==> src/rtl/mig_cmd_arbiter.sv <==
`default_nettype none
// ============================================================================
// Module      : mig_cmd_arbiter
// Description : Round-robin arbiter and sequencer for the single MIG command
//               port (write and read command channels) shared by NREQ
//               requesters. One whole transaction is granted at a time:
//               command handshake, then beat counting on the 512-bit data
//               bus until the message is complete.
//
// Ports       : ui_clk, aresetn        clock, async active-low reset
//               req_valid/write/...    per-requester request (sliced buses)
//               req_ready, req_done    one-cycle accept / completion pulses
//               grant                  one-hot owner, accept through DONE
//               busy                   arbiter not idle
//               write*/read*           MIG write / read command channels
//               wvalid, rvalid         MIG data beat strobes
//               timeout_err            sticky beat-gap error
//
// Options     : define MIG_ARB_TIMEOUT_EN to abort a transfer whose beats
//               stall for TIMEOUT cycles (timeout_err is tied 0 otherwise).
//
// Revision    : 1.0  initial release
// ============================================================================
module mig_cmd_arbiter #(
    parameter int NREQ       = 4,
    parameter int BEAT_SHIFT = 5,
    parameter int TIMEOUT    = 1024
) (
    input  logic                 ui_clk,
    input  logic                 aresetn,
    input  logic [NREQ-1:0]      req_valid,
    input  logic [NREQ-1:0]      req_write,
    input  logic [32*NREQ-1:0]   req_address,
    input  logic [16*NREQ-1:0]   req_size,
    output logic [NREQ-1:0]      req_ready,
    output logic [NREQ-1:0]      req_done,
    output logic [NREQ-1:0]      grant,
    output logic                 busy,
    output logic                 writevalid,
    output logic [31:0]          writeaddress,
    output logic [15:0]          writemessagesize,
    input  logic                 writeready,
    output logic                 readvalid,
    output logic [31:0]          readaddress,
    output logic [15:0]          readmessagesize,
    input  logic                 readready,
    input  logic                 wvalid,
    input  logic                 rvalid,
    output logic                 timeout_err
);

    localparam int          c_PTR_W = (NREQ > 1) ? $clog2(NREQ) : 1;
    localparam logic [16:0] c_ROUND = 17'((1 << BEAT_SHIFT) - 1);

    localparam logic [1:0] c_IDLE  = 2'd0;
    localparam logic [1:0] c_ISSUE = 2'd1;
    localparam logic [1:0] c_XFER  = 2'd2;
    localparam logic [1:0] c_DONE  = 2'd3;

    // ------------------------------------------------------------------
    // Registers
    // ------------------------------------------------------------------
    logic [1:0]          r_state;
    logic [c_PTR_W-1:0]  r_ptr;
    logic [NREQ-1:0]     r_grant;
    logic [NREQ-1:0]     r_ready;
    logic [NREQ-1:0]     r_done;
    logic                r_busy;
    logic                r_write;
    logic [31:0]         r_addr;
    logic [15:0]         r_size;
    logic [11:0]         r_exp;
    logic [11:0]         r_beats;
    logic                r_writevalid;
    logic [31:0]         r_writeaddress;
    logic [15:0]         r_writemessagesize;
    logic                r_readvalid;
    logic [31:0]         r_readaddress;
    logic [15:0]         r_readmessagesize;
    logic                r_timeout_err;

    // ------------------------------------------------------------------
    // Combinational
    // ------------------------------------------------------------------
    logic                w_found;
    logic [c_PTR_W-1:0]  w_win;
    logic [c_PTR_W-1:0]  w_idx;
    logic [NREQ-1:0]     w_win_oh;
    logic                w_sel_write;
    logic [31:0]         w_sel_addr;
    logic [15:0]         w_sel_size;
    logic [11:0]         w_sel_beats;
    logic                w_beat;
    logic                w_last;
    logic                w_cmd_ready;
    logic                w_timeout;
    logic [1:0]          w_next_state;

    // Search starts just above the last winner and wraps, so the most
    // recently served requester has the lowest priority next time.
    always_comb begin
        w_found = 1'b0;
        w_win   = '0;
        w_idx   = '0;
        for (int i = 1; i <= NREQ; i++) begin
            w_idx = c_PTR_W'((int'(r_ptr) + i) % NREQ);
            if (!w_found && req_valid[w_idx]) begin
                w_found = 1'b1;
                w_win   = w_idx;
            end
        end
    end

    // Constant-index mux of the winner's request fields.
    always_comb begin
        w_win_oh    = '0;
        w_sel_write = 1'b0;
        w_sel_addr  = '0;
        w_sel_size  = '0;
        for (int k = 0; k < NREQ; k++) begin
            if (w_win == c_PTR_W'(k)) begin
                w_win_oh[k] = 1'b1;
                w_sel_write = req_write[k];
                w_sel_addr  = req_address[32*k +: 32];
                w_sel_size  = req_size[16*k +: 16];
            end
        end
    end

    // Round the element count up to whole beats.
    assign w_sel_beats = 12'(({1'b0, w_sel_size} + c_ROUND) >> BEAT_SHIFT);

    // Only the beat strobe matching the granted direction counts.
    assign w_beat      = r_write ? wvalid : rvalid;
    assign w_last      = (r_state == c_XFER) && w_beat && ((r_beats + 12'd1) == r_exp);
    assign w_cmd_ready = r_write ? writeready : readready;

`ifdef MIG_ARB_TIMEOUT_EN
    localparam int c_TO_W = $clog2(TIMEOUT + 1);

    // Cycles elapsed since the command pulse or the most recent counted beat.
    logic [c_TO_W-1:0] r_idle;

    assign w_timeout = (r_state == c_XFER) && !w_beat &&
                       ((r_idle + c_TO_W'(1)) == c_TO_W'(TIMEOUT));

    always_ff @(posedge ui_clk or negedge aresetn) begin
        if (!aresetn) begin
            r_idle <= '0;
        end else if (r_state != c_XFER) begin
            r_idle <= '0;
        end else if (w_beat) begin
            r_idle <= c_TO_W'(1);
        end else begin
            r_idle <= r_idle + c_TO_W'(1);
        end
    end
`else
    assign w_timeout = 1'b0;
`endif

    always_comb begin
        w_next_state = r_state;
        case (r_state)
            c_IDLE:  if (w_found) w_next_state = c_ISSUE;
            c_ISSUE: begin
                if (r_size == 16'd0)  w_next_state = c_DONE;
                else if (w_cmd_ready) w_next_state = c_XFER;
            end
            c_XFER:  if (w_last || w_timeout) w_next_state = c_DONE;
            c_DONE:  w_next_state = c_IDLE;
            default: w_next_state = c_IDLE;
        endcase
    end

    // ------------------------------------------------------------------
    // Sequential
    // ------------------------------------------------------------------
    always_ff @(posedge ui_clk or negedge aresetn) begin
        if (!aresetn) begin
            r_state            <= c_IDLE;
            r_ptr              <= c_PTR_W'(NREQ - 1);
            r_grant            <= '0;
            r_ready            <= '0;
            r_done             <= '0;
            r_busy             <= 1'b0;
            r_write            <= 1'b0;
            r_addr             <= '0;
            r_size             <= '0;
            r_exp              <= '0;
            r_beats            <= '0;
            r_writevalid       <= 1'b0;
            r_writeaddress     <= '0;
            r_writemessagesize <= '0;
            r_readvalid        <= 1'b0;
            r_readaddress      <= '0;
            r_readmessagesize  <= '0;
            r_timeout_err      <= 1'b0;
        end else begin
            r_state      <= w_next_state;
            r_busy       <= (w_next_state != c_IDLE);
            r_ready      <= '0;
            r_done       <= '0;
            r_writevalid <= 1'b0;
            r_readvalid  <= 1'b0;
            case (r_state)
                c_IDLE: begin
                    if (w_found) begin
                        r_ready <= w_win_oh;
                        r_grant <= w_win_oh;
                        r_ptr   <= w_win;
                        r_write <= w_sel_write;
                        r_addr  <= w_sel_addr;
                        r_size  <= w_sel_size;
                        r_exp   <= w_sel_beats;
                        r_beats <= '0;
                    end
                end
                c_ISSUE: begin
                    if (r_size == 16'd0) begin
                        r_done <= r_grant;
                    end else if (r_write && writeready) begin
                        r_writevalid       <= 1'b1;
                        r_writeaddress     <= r_addr;
                        r_writemessagesize <= r_size;
                    end else if (!r_write && readready) begin
                        r_readvalid       <= 1'b1;
                        r_readaddress     <= r_addr;
                        r_readmessagesize <= r_size;
                    end
                end
                c_XFER: begin
                    if (w_beat) r_beats <= r_beats + 12'd1;
                    if (w_last || w_timeout) r_done <= r_grant;
                    if (w_timeout) r_timeout_err <= 1'b1;
                end
                c_DONE: begin
                    r_grant <= '0;
                end
                default: begin
                    r_grant <= '0;
                end
            endcase
        end
    end

    assign req_ready        = r_ready;
    assign req_done         = r_done;
    assign grant            = r_grant;
    assign busy             = r_busy;
    assign writevalid       = r_writevalid;
    assign writeaddress     = r_writeaddress;
    assign writemessagesize = r_writemessagesize;
    assign readvalid        = r_readvalid;
    assign readaddress      = r_readaddress;
    assign readmessagesize  = r_readmessagesize;
    assign timeout_err      = r_timeout_err;

endmodule
`default_nettype wire

==> config.mk <==
export PLATFORM = asap7
export DESIGN_NAME = mig_cmd_arbiter
export DESIGN_NICKNAME = d
export VERILOG_FILES = /design/src/rtl/mig_cmd_arbiter.sv
export SDC_FILE = /design/constraint.sdc
export NUM_CORES = 1
export LEC_CHECK = 0
export CORE_MARGIN = 1.2
export CORE_UTILIZATION = 35
export CORNER = BC
export DETAILED_ROUTE_END_ITERATION = 10
export DONT_BUFFER_PORTS = 1
export PLACE_DENSITY = 0.63
export SLEW_MARGIN = 20
export SYNTH_ARGS = -nofsm -noshare
export SYNTH_HDL_FRONTEND = slang
export SYNTH_SLANG_ARGS = --single-unit
==> constraint.sdc <==
# times in ps, capacitances in fF
create_clock -name ui_clk -period 400 [get_ports ui_clk]
set_clock_uncertainty 5 [all_clocks]
set_input_delay 80 -clock ui_clk [delete_from_list [all_inputs] [get_ports ui_clk]]
set_output_delay 80 -clock ui_clk [all_outputs]
set_load 5 [all_outputs]
# Word level (Yosys, flattened, before mapping)
# Cells that the tools add are included.
op_classes:
  add_sub_neg: 6
  order_cmp: 4
  eq_ne: 9
  n_mux: 56
  bitwise: 2
  reduce_logical: 22
op_table:
  columns: ["cell", "count"]
  rows:
  - ["2-to-1 mux 32 bit", 4]
  - ["2-to-1 mux 16 bit", 4]
  - ["2-to-1 mux 1 bit", 25]
  - ["2-to-1 mux 12 bit", 2]
  - ["one-hot mux 12 bit (2 select lines)", 1]
  - ["2-to-1 mux 4 bit", 5]
  - ["adder 16 x 5 -> 17 bit (second input constant)", 1]
  - ["logical NOT 16 bit", 1]
  - ["2-to-1 mux 2 bit", 8]
  - ["one-hot mux 4 bit (2 select lines)", 2]
  - ["adder 12 x 1 -> 12 bit (second input constant)", 1]
  - ["equality test 12 bit", 1]
  - ["less-than comparator 2 x 3 -> 1 bit (second input constant)", 4]
  - ["binary-select mux 1 bit (select 2 bit)", 4]
  - ["equality test 2 bit (second input constant)", 4]
  - ["one-hot mux 2 bit (4 select lines)", 1]
  - ["logical AND 1 bit", 7]
  - ["AND reduction 3 bit", 2]
  - ["nonzero test 2 bit", 3]
  - ["adder 2 x 1 -> 2 bit (second input constant)", 2]
  - ["adder 2 bit (second input constant)", 2]
  - ["equality test 2 x 1 -> 1 bit (second input constant)", 2]
  - ["logical NOT 1 bit", 4]
  - ["logical NOT 2 bit", 2]
  - ["4 further kinds", 7]
totals:
  regBits: 188
  in_bits: 206
  out_inout_bits: 112
  wordCells: 116

# Depth between registers and ports, before layout
depth:
  word_depth: 19
  mapped_depth: 12
  depth_no_buf: 8

# Worst setup path after synthesis
# No wires, ideal clock.
synth_path:
  kind: "input-to-reg"
  start: "input port req_valid[3]"
  end: "register r_exp[10]"
  setup_time_ps: 14.8
  arrival_ps: 303.5
  t_required_ps: 380.2
  slack_ps: 76.7
  stages: 11
  path_buffers: 3
  path_cell_list: "BUFx3 -> AOI21x1 -> AOI211x1 -> BUFx6f -> AND2x2 -> OR4x1 -> AO22x1 -> OR2x2 -> BUFx6f -> NAND3x1 -> OA211x2"
synth_between:
  elab_chain_len: 18
  word_cells_on_any_way: 32
  classes_between: "add/sub: 1; eq/ne: 3; mux: 20; reduce/logical: 8"
synth_rtl:
  columns: ["element", "line_no", "rtl"]
  rows:
  - ["start, declared", "31", "input logic [NREQ-1:0] req_valid,"]
  - ["binary-select mux 1 bit (select 2 bit)", "107", "if (!w_found && req_valid[w_idx]) begin"]
  - ["2-to-1 mux 1 bit (not written as such)", "107", null]
  - ["2-to-1 mux 1 bit", "107", null]
  - ["logical NOT 1 bit", "107", null]
  - ["logical AND 1 bit", "107", null]
  - ["2-to-1 mux 1 bit", "107", null]
  - ["logical NOT 1 bit", "107", null]
  - ["logical AND 1 bit", "107", null]
  - ["2-to-1 mux 1 bit", "107", null]
  - ["logical NOT 1 bit", "107", null]
  - ["logical AND 1 bit", "107", null]
  - ["2-to-1 mux 2 bit", "107", null]
  - ["logical NOT 2 bit", "121", "if (w_win == c_PTR_W'(k)) begin"]
  - ["2-to-1 mux 16 bit (4 in series)", "121", null]
  - ["adder 16 x 5 -> 17 bit", "131", "assign w_sel_beats = 12'(({1'b0, w_sel_size} + c_ROUND) >> BEAT_SHIFT);"]
  - ["end signal, assigned", "215", "r_exp <= w_sel_beats;"]
  - ["end, declared", "72", "logic [11:0] r_exp;"]
# Several ways; a longest one is shown, not always the timed one. The select of a mux whose other input is x is not followed.
# A chain may end at the register's enable or synchronous reset.

# Final worst setup path
layout_path:
  start: "register r_ptr[1]"
  end: "register r_exp[0]"
layout_between:
  elab_chain_len: 19
  word_cells_on_any_way: 36
  classes_between: "add/sub: 5; eq/ne: 3; mux: 20; reduce/logical: 8"
layout_rtl:
  columns: ["element", "line_no", "rtl"]
  rows:
  - ["start, declared", "64", "logic [c_PTR_W-1:0] r_ptr;"]
  - ["start signal, assigned", "182", "r_ptr <= c_PTR_W'(NREQ - 1);"]
  - ["start signal, assigned", "211", "r_ptr <= w_win;"]
  - ["adder 2 x 1 -> 2 bit", "106", "w_idx = c_PTR_W'((int'(r_ptr) + i) % NREQ);"]
  - ["binary-select mux 1 bit (select 2 bit)", "107", null]
  - ["2-to-1 mux 1 bit (not written as such)", "107", null]
  - ["2-to-1 mux 1 bit", "107", null]
  - ["logical NOT 1 bit", "107", null]
  - ["logical AND 1 bit", "107", null]
  - ["2-to-1 mux 1 bit", "107", null]
  - ["logical NOT 1 bit", "107", null]
  - ["logical AND 1 bit", "107", null]
  - ["2-to-1 mux 1 bit", "107", null]
  - ["logical NOT 1 bit", "107", null]
  - ["logical AND 1 bit", "107", null]
  - ["2-to-1 mux 2 bit", "107", null]
  - ["logical NOT 2 bit", "121", null]
  - ["2-to-1 mux 16 bit (4 in series)", "121", null]
  - ["adder 16 x 5 -> 17 bit", "131", null]
# Several ways; a longest one is shown, not always the timed one. The select of a mux whose other input is x is not followed.

==> summary.md <==
| Metric | Value |
|---|---|
| DRC | `0` |
| Die Y | `23.3 µm` |
| Distinct cell type count after synthesis | `44` |
| CTS tree | `done` |
| Layout Cells excl Fill | `1,371` |
| Reg2Reg Depth | `8` |
| Max_cap viols | `0` |
| Worst slew pin tran | `241 ps` |
| Worst path slowest cell | `AOI211x1` |
| Setup tns final | `0 ps` |
| Number of global-route vias before repair | `9,205` |
| Crit path DAT | `396 ps` |
| Clock Path Buffers | `2` |
| Initial Util | `0.358` |
| GRT Residual Overflow | `0` |
| Syn avg cell area | `0.144 µm²` |
| Share of cells above drive strength 1 | `0.280` |
| Fraction of the cycle the final worst path needs | `0.871` |
| Clock latency on the worst-skew pair | `67 ps` |
| Post-synth top flop | `DFFASRHQNx1` |
| Final slew viol count | `0` |
| Max-slew headroom | `0.247` |
| Status | `finished, final reports clean` |
| Die area | `542 µm²` |
| Async SR Flop Fraction | `1.00` |
| Vias | `10,307` |
| M3 Routed Length | `1.76 mm` |
| Worst hold-check path type | `input pin to asynchronous set/reset pin` |
| Seq/Total Area, Yosys | `0.467` |
| Post-synthesis adder-cell area fraction | `0` |
| Ant. Diodes | `0` |
| Maximum vdd drop | `0.00881 V` |
| Hpwl dp | `2.91 mm` |
| GPL Wtd Cong | `0.570` |
| Iteration count of the initial detailed-routing pass | `4` |
| Slowest cell delay on critical path | `63 ps` |
| Synth top area share | `0.467` |
| Fin util | `0.393` |
| Port bufs | `0` |
| Tmin final | `348 ps` |
| Synth area leaders | `DFFASRHQNx1 47%, OA21x2 7.7%, NAND2x1 6.1%` |
| Routed wl M4 | `575 µm` |
| Clock root cell | `BUFx4` |
| Final wirelength | `3.92 mm` |
| Compound-gate portion of the synthesized area | `0.231` |
| Routed len/inst | `2.86 µm` |
| Final Hold Fails | `0` |
| Critical Path RT | `447 ps` |
| PwrDens | `25,600 mW/mm²` |
| CP endpoint kind | `register` |
| Critical path class | `register to register` |
| DR vias/cell | `7.52` |
| Worst R2R End | `r_exp[0]` |
| Post_cts resized | `0` |
| RR Startpoint | `r_ptr[1]` |
| Number of DRC markers in iteration 0 | `321` |
| CTS Buf Count | `17` |
| Cell area after synthesis | `153 µm²` |
| CP Max Fanout | `16` |
| Cells along the critical path | `AOI21x1 > AOI211x1 > AND2x2 > OR4x1 > AO222x2 > OR2x2 > XOR2x2 > AO21x1` |
| Pwr Total | `4.29 mW` |
| Clock Sink Count | `188` |
| R2r setup slk | `52 ps` |
| Largest net degree at the start of global routing | `125` |
| XOR/XNOR Fraction of Synth Area | `0.0253` |
| I/O pins | `318` |
| CTS H-tree depth | `4` |
| First-pass GRT wire length | `5.62 mm` |
| Row count | `76` |
| Clock transition at path regs | `15 ps` |
| Pleak | `80.5 nW` |
| Antenna-violating nets left | `0` |
| Fmax | `2.87 GHz` |
| Nets | `1,412` |
| Setup violations, final | `0` |
| Synth Instances | `1,058` |
| Main combinational cell family by area after synthesis | `compound AO/OA/AOI/OAI gates` |
| Total global-route track usage | `0.0856` |
| Cell total after placement | `1,335` |
| Synth area leader | `DFFASRHQNx1` |
| Core footprint | `427 µm²` |
| Wire length on M2 | `1.38 mm` |
| Simple-Gate Fraction of Synth Area | `0.199` |
| Syn. warnings | `1` |
| Die Span X | `23.3 µm` |
| RSZ-0062 raised after global routing | `no` |
| Fin Hold WS | `5.99 ps` |
| CP delay by family, top | `compound AO/OA/AOI/OAI gates` |
| Fillers | `2,024` |
| Startpoint types | `register` |
| Area growth, synth to finish | `9.91%` |
| CP Buf/Inv Count | `0` |
| Yosys reg bits | `188` |
## registers in the layout, summed over array words and instances (netlist names), 2 cells and up
name,cells
readmessagesize,16
writemessagesize,16
r_beats,12
req_done,4
r_ptr,2
r_exp,12
r_addr,32
writeaddress,32
r_size,16
r_state,2
req_ready,4
readaddress,32
grant,4
## layout make-up
| type | instances | area (µm²) | share of cell area |
|---|---|---|---|
| flip-flops and latches | 188 | 71.3 | 0.425 |
| multi-input cells | 664 | 69.4 | 0.414 |
| tie cells | 189 | 8.27 | 0.0493 |
| inverters | 126 | 5.51 | 0.0329 |
| well taps | 152 | 4.43 | 0.0264 |
| clock buffers | 22 | 4.36 | 0.0260 |
| repair buffers | 20 | 2.35 | 0.0140 |
| clock inverters | 10 | 2.14 | 0.0128 |
## power by group
group	internal, mW	leakage, nW	switching (mW)	total [mW]
registers	1.19	22.0	0.264	1.46
logic	0.936	53.5	1.28	2.21
clock network	0.325	5.00	0.295	0.620
## worst max-delay path by stage
| stage | from | endpoint | slack, ps | cells past startpoint |
|---|---|---|---|---|
| global route | r_ptr[1] | r_addr[11] | 40 | 6 |
| global placement | req_valid[1] | r_addr[8] | 48 | 6 |
| detailed placement | req_valid[1] | r_addr[11] | 45 | 6 |
| CTS | r_ptr[1] | r_addr[11] | 54 | 6 |
| floorplan | req_valid[3] | r_exp[10] | 77 | 11 |
| finish | r_ptr[1] | r_exp[0] | 52 | 8 |
## kinds of logic (layout without fill, tap and decap cells)
| family | after synthesis | in the layout |
|---|---|---|
| other cells | 2 | 189 |
| compound gates | 312 | 312 |
| flops | 188 | 188 |
| buf+inv | 204 | 178 |
| xor+xnor | 24 | 24 |
| simple gates | 328 | 328 |
## through the flow
| stage | area, µm² | setup WS (ps) |
|---|---|---|
| 6_report | 168 | 51.8 |
| 3_3_place_gp | 161 | 48.5 |
| 3_5_place_dp | 161 | 45.3 |
| 2_1_floorplan | 161 | 76.7 |
| 4_1_cts | 167 | 53.9 |
| 5_1_grt | 168 | 39.7 |
## per-layer routing
metal  global-route usage  vias up  share of wire
M7                      0        -              0
M2                  0.187     5680           0.35
M5                 0.0284        2          0.053
M3                  0.158      804           0.45
M4                 0.0519      155           0.15
M6                      0        0              0
M1                      -     3666              -
## Yosys cell counts, types with 11 or more instances
cell type    instances
DFFASRHQNx1        188
INVx1              126
OA21x2             115
NAND2x1            107
AO21x1             100
AND2x2              95
BUFx2               63
NOR2x1              49
AO222x2             34
AND3x1              20
OAI21x1             17
AO221x1             16
OR4x1               13
XNOR2x2             13
AOI21x1             11
## cells in the final DEF, fill, tap and decap left out, types with 6 or more instances in the layout
master and count:
OR4x1 13, XNOR2x2 13, AND4x1 10, AND3x1 17, AOI21x1 11, TIEHIx1 188, DFFASRHQNx1 188, NAND3x1 7
NOR2x1 49, AO221x1 16, OAI21x1 17, AND2x2 95, BUFx6f 7, INVx1 126, NAND2x1 107, AO21x1 100
OR3x1 6, BUFx3 9, OR2x2 6, OA21x2 115, BUFx10 16, AOI221x1 6, XOR2x2 10, AO222x2 34
## timing repair
action,in CTS,in global routing
endpoints found under the hold margin,64,39
setup buffers,0,0
hold buffers,2,1
No activity file was read; power rests on OpenSTA's default activity.
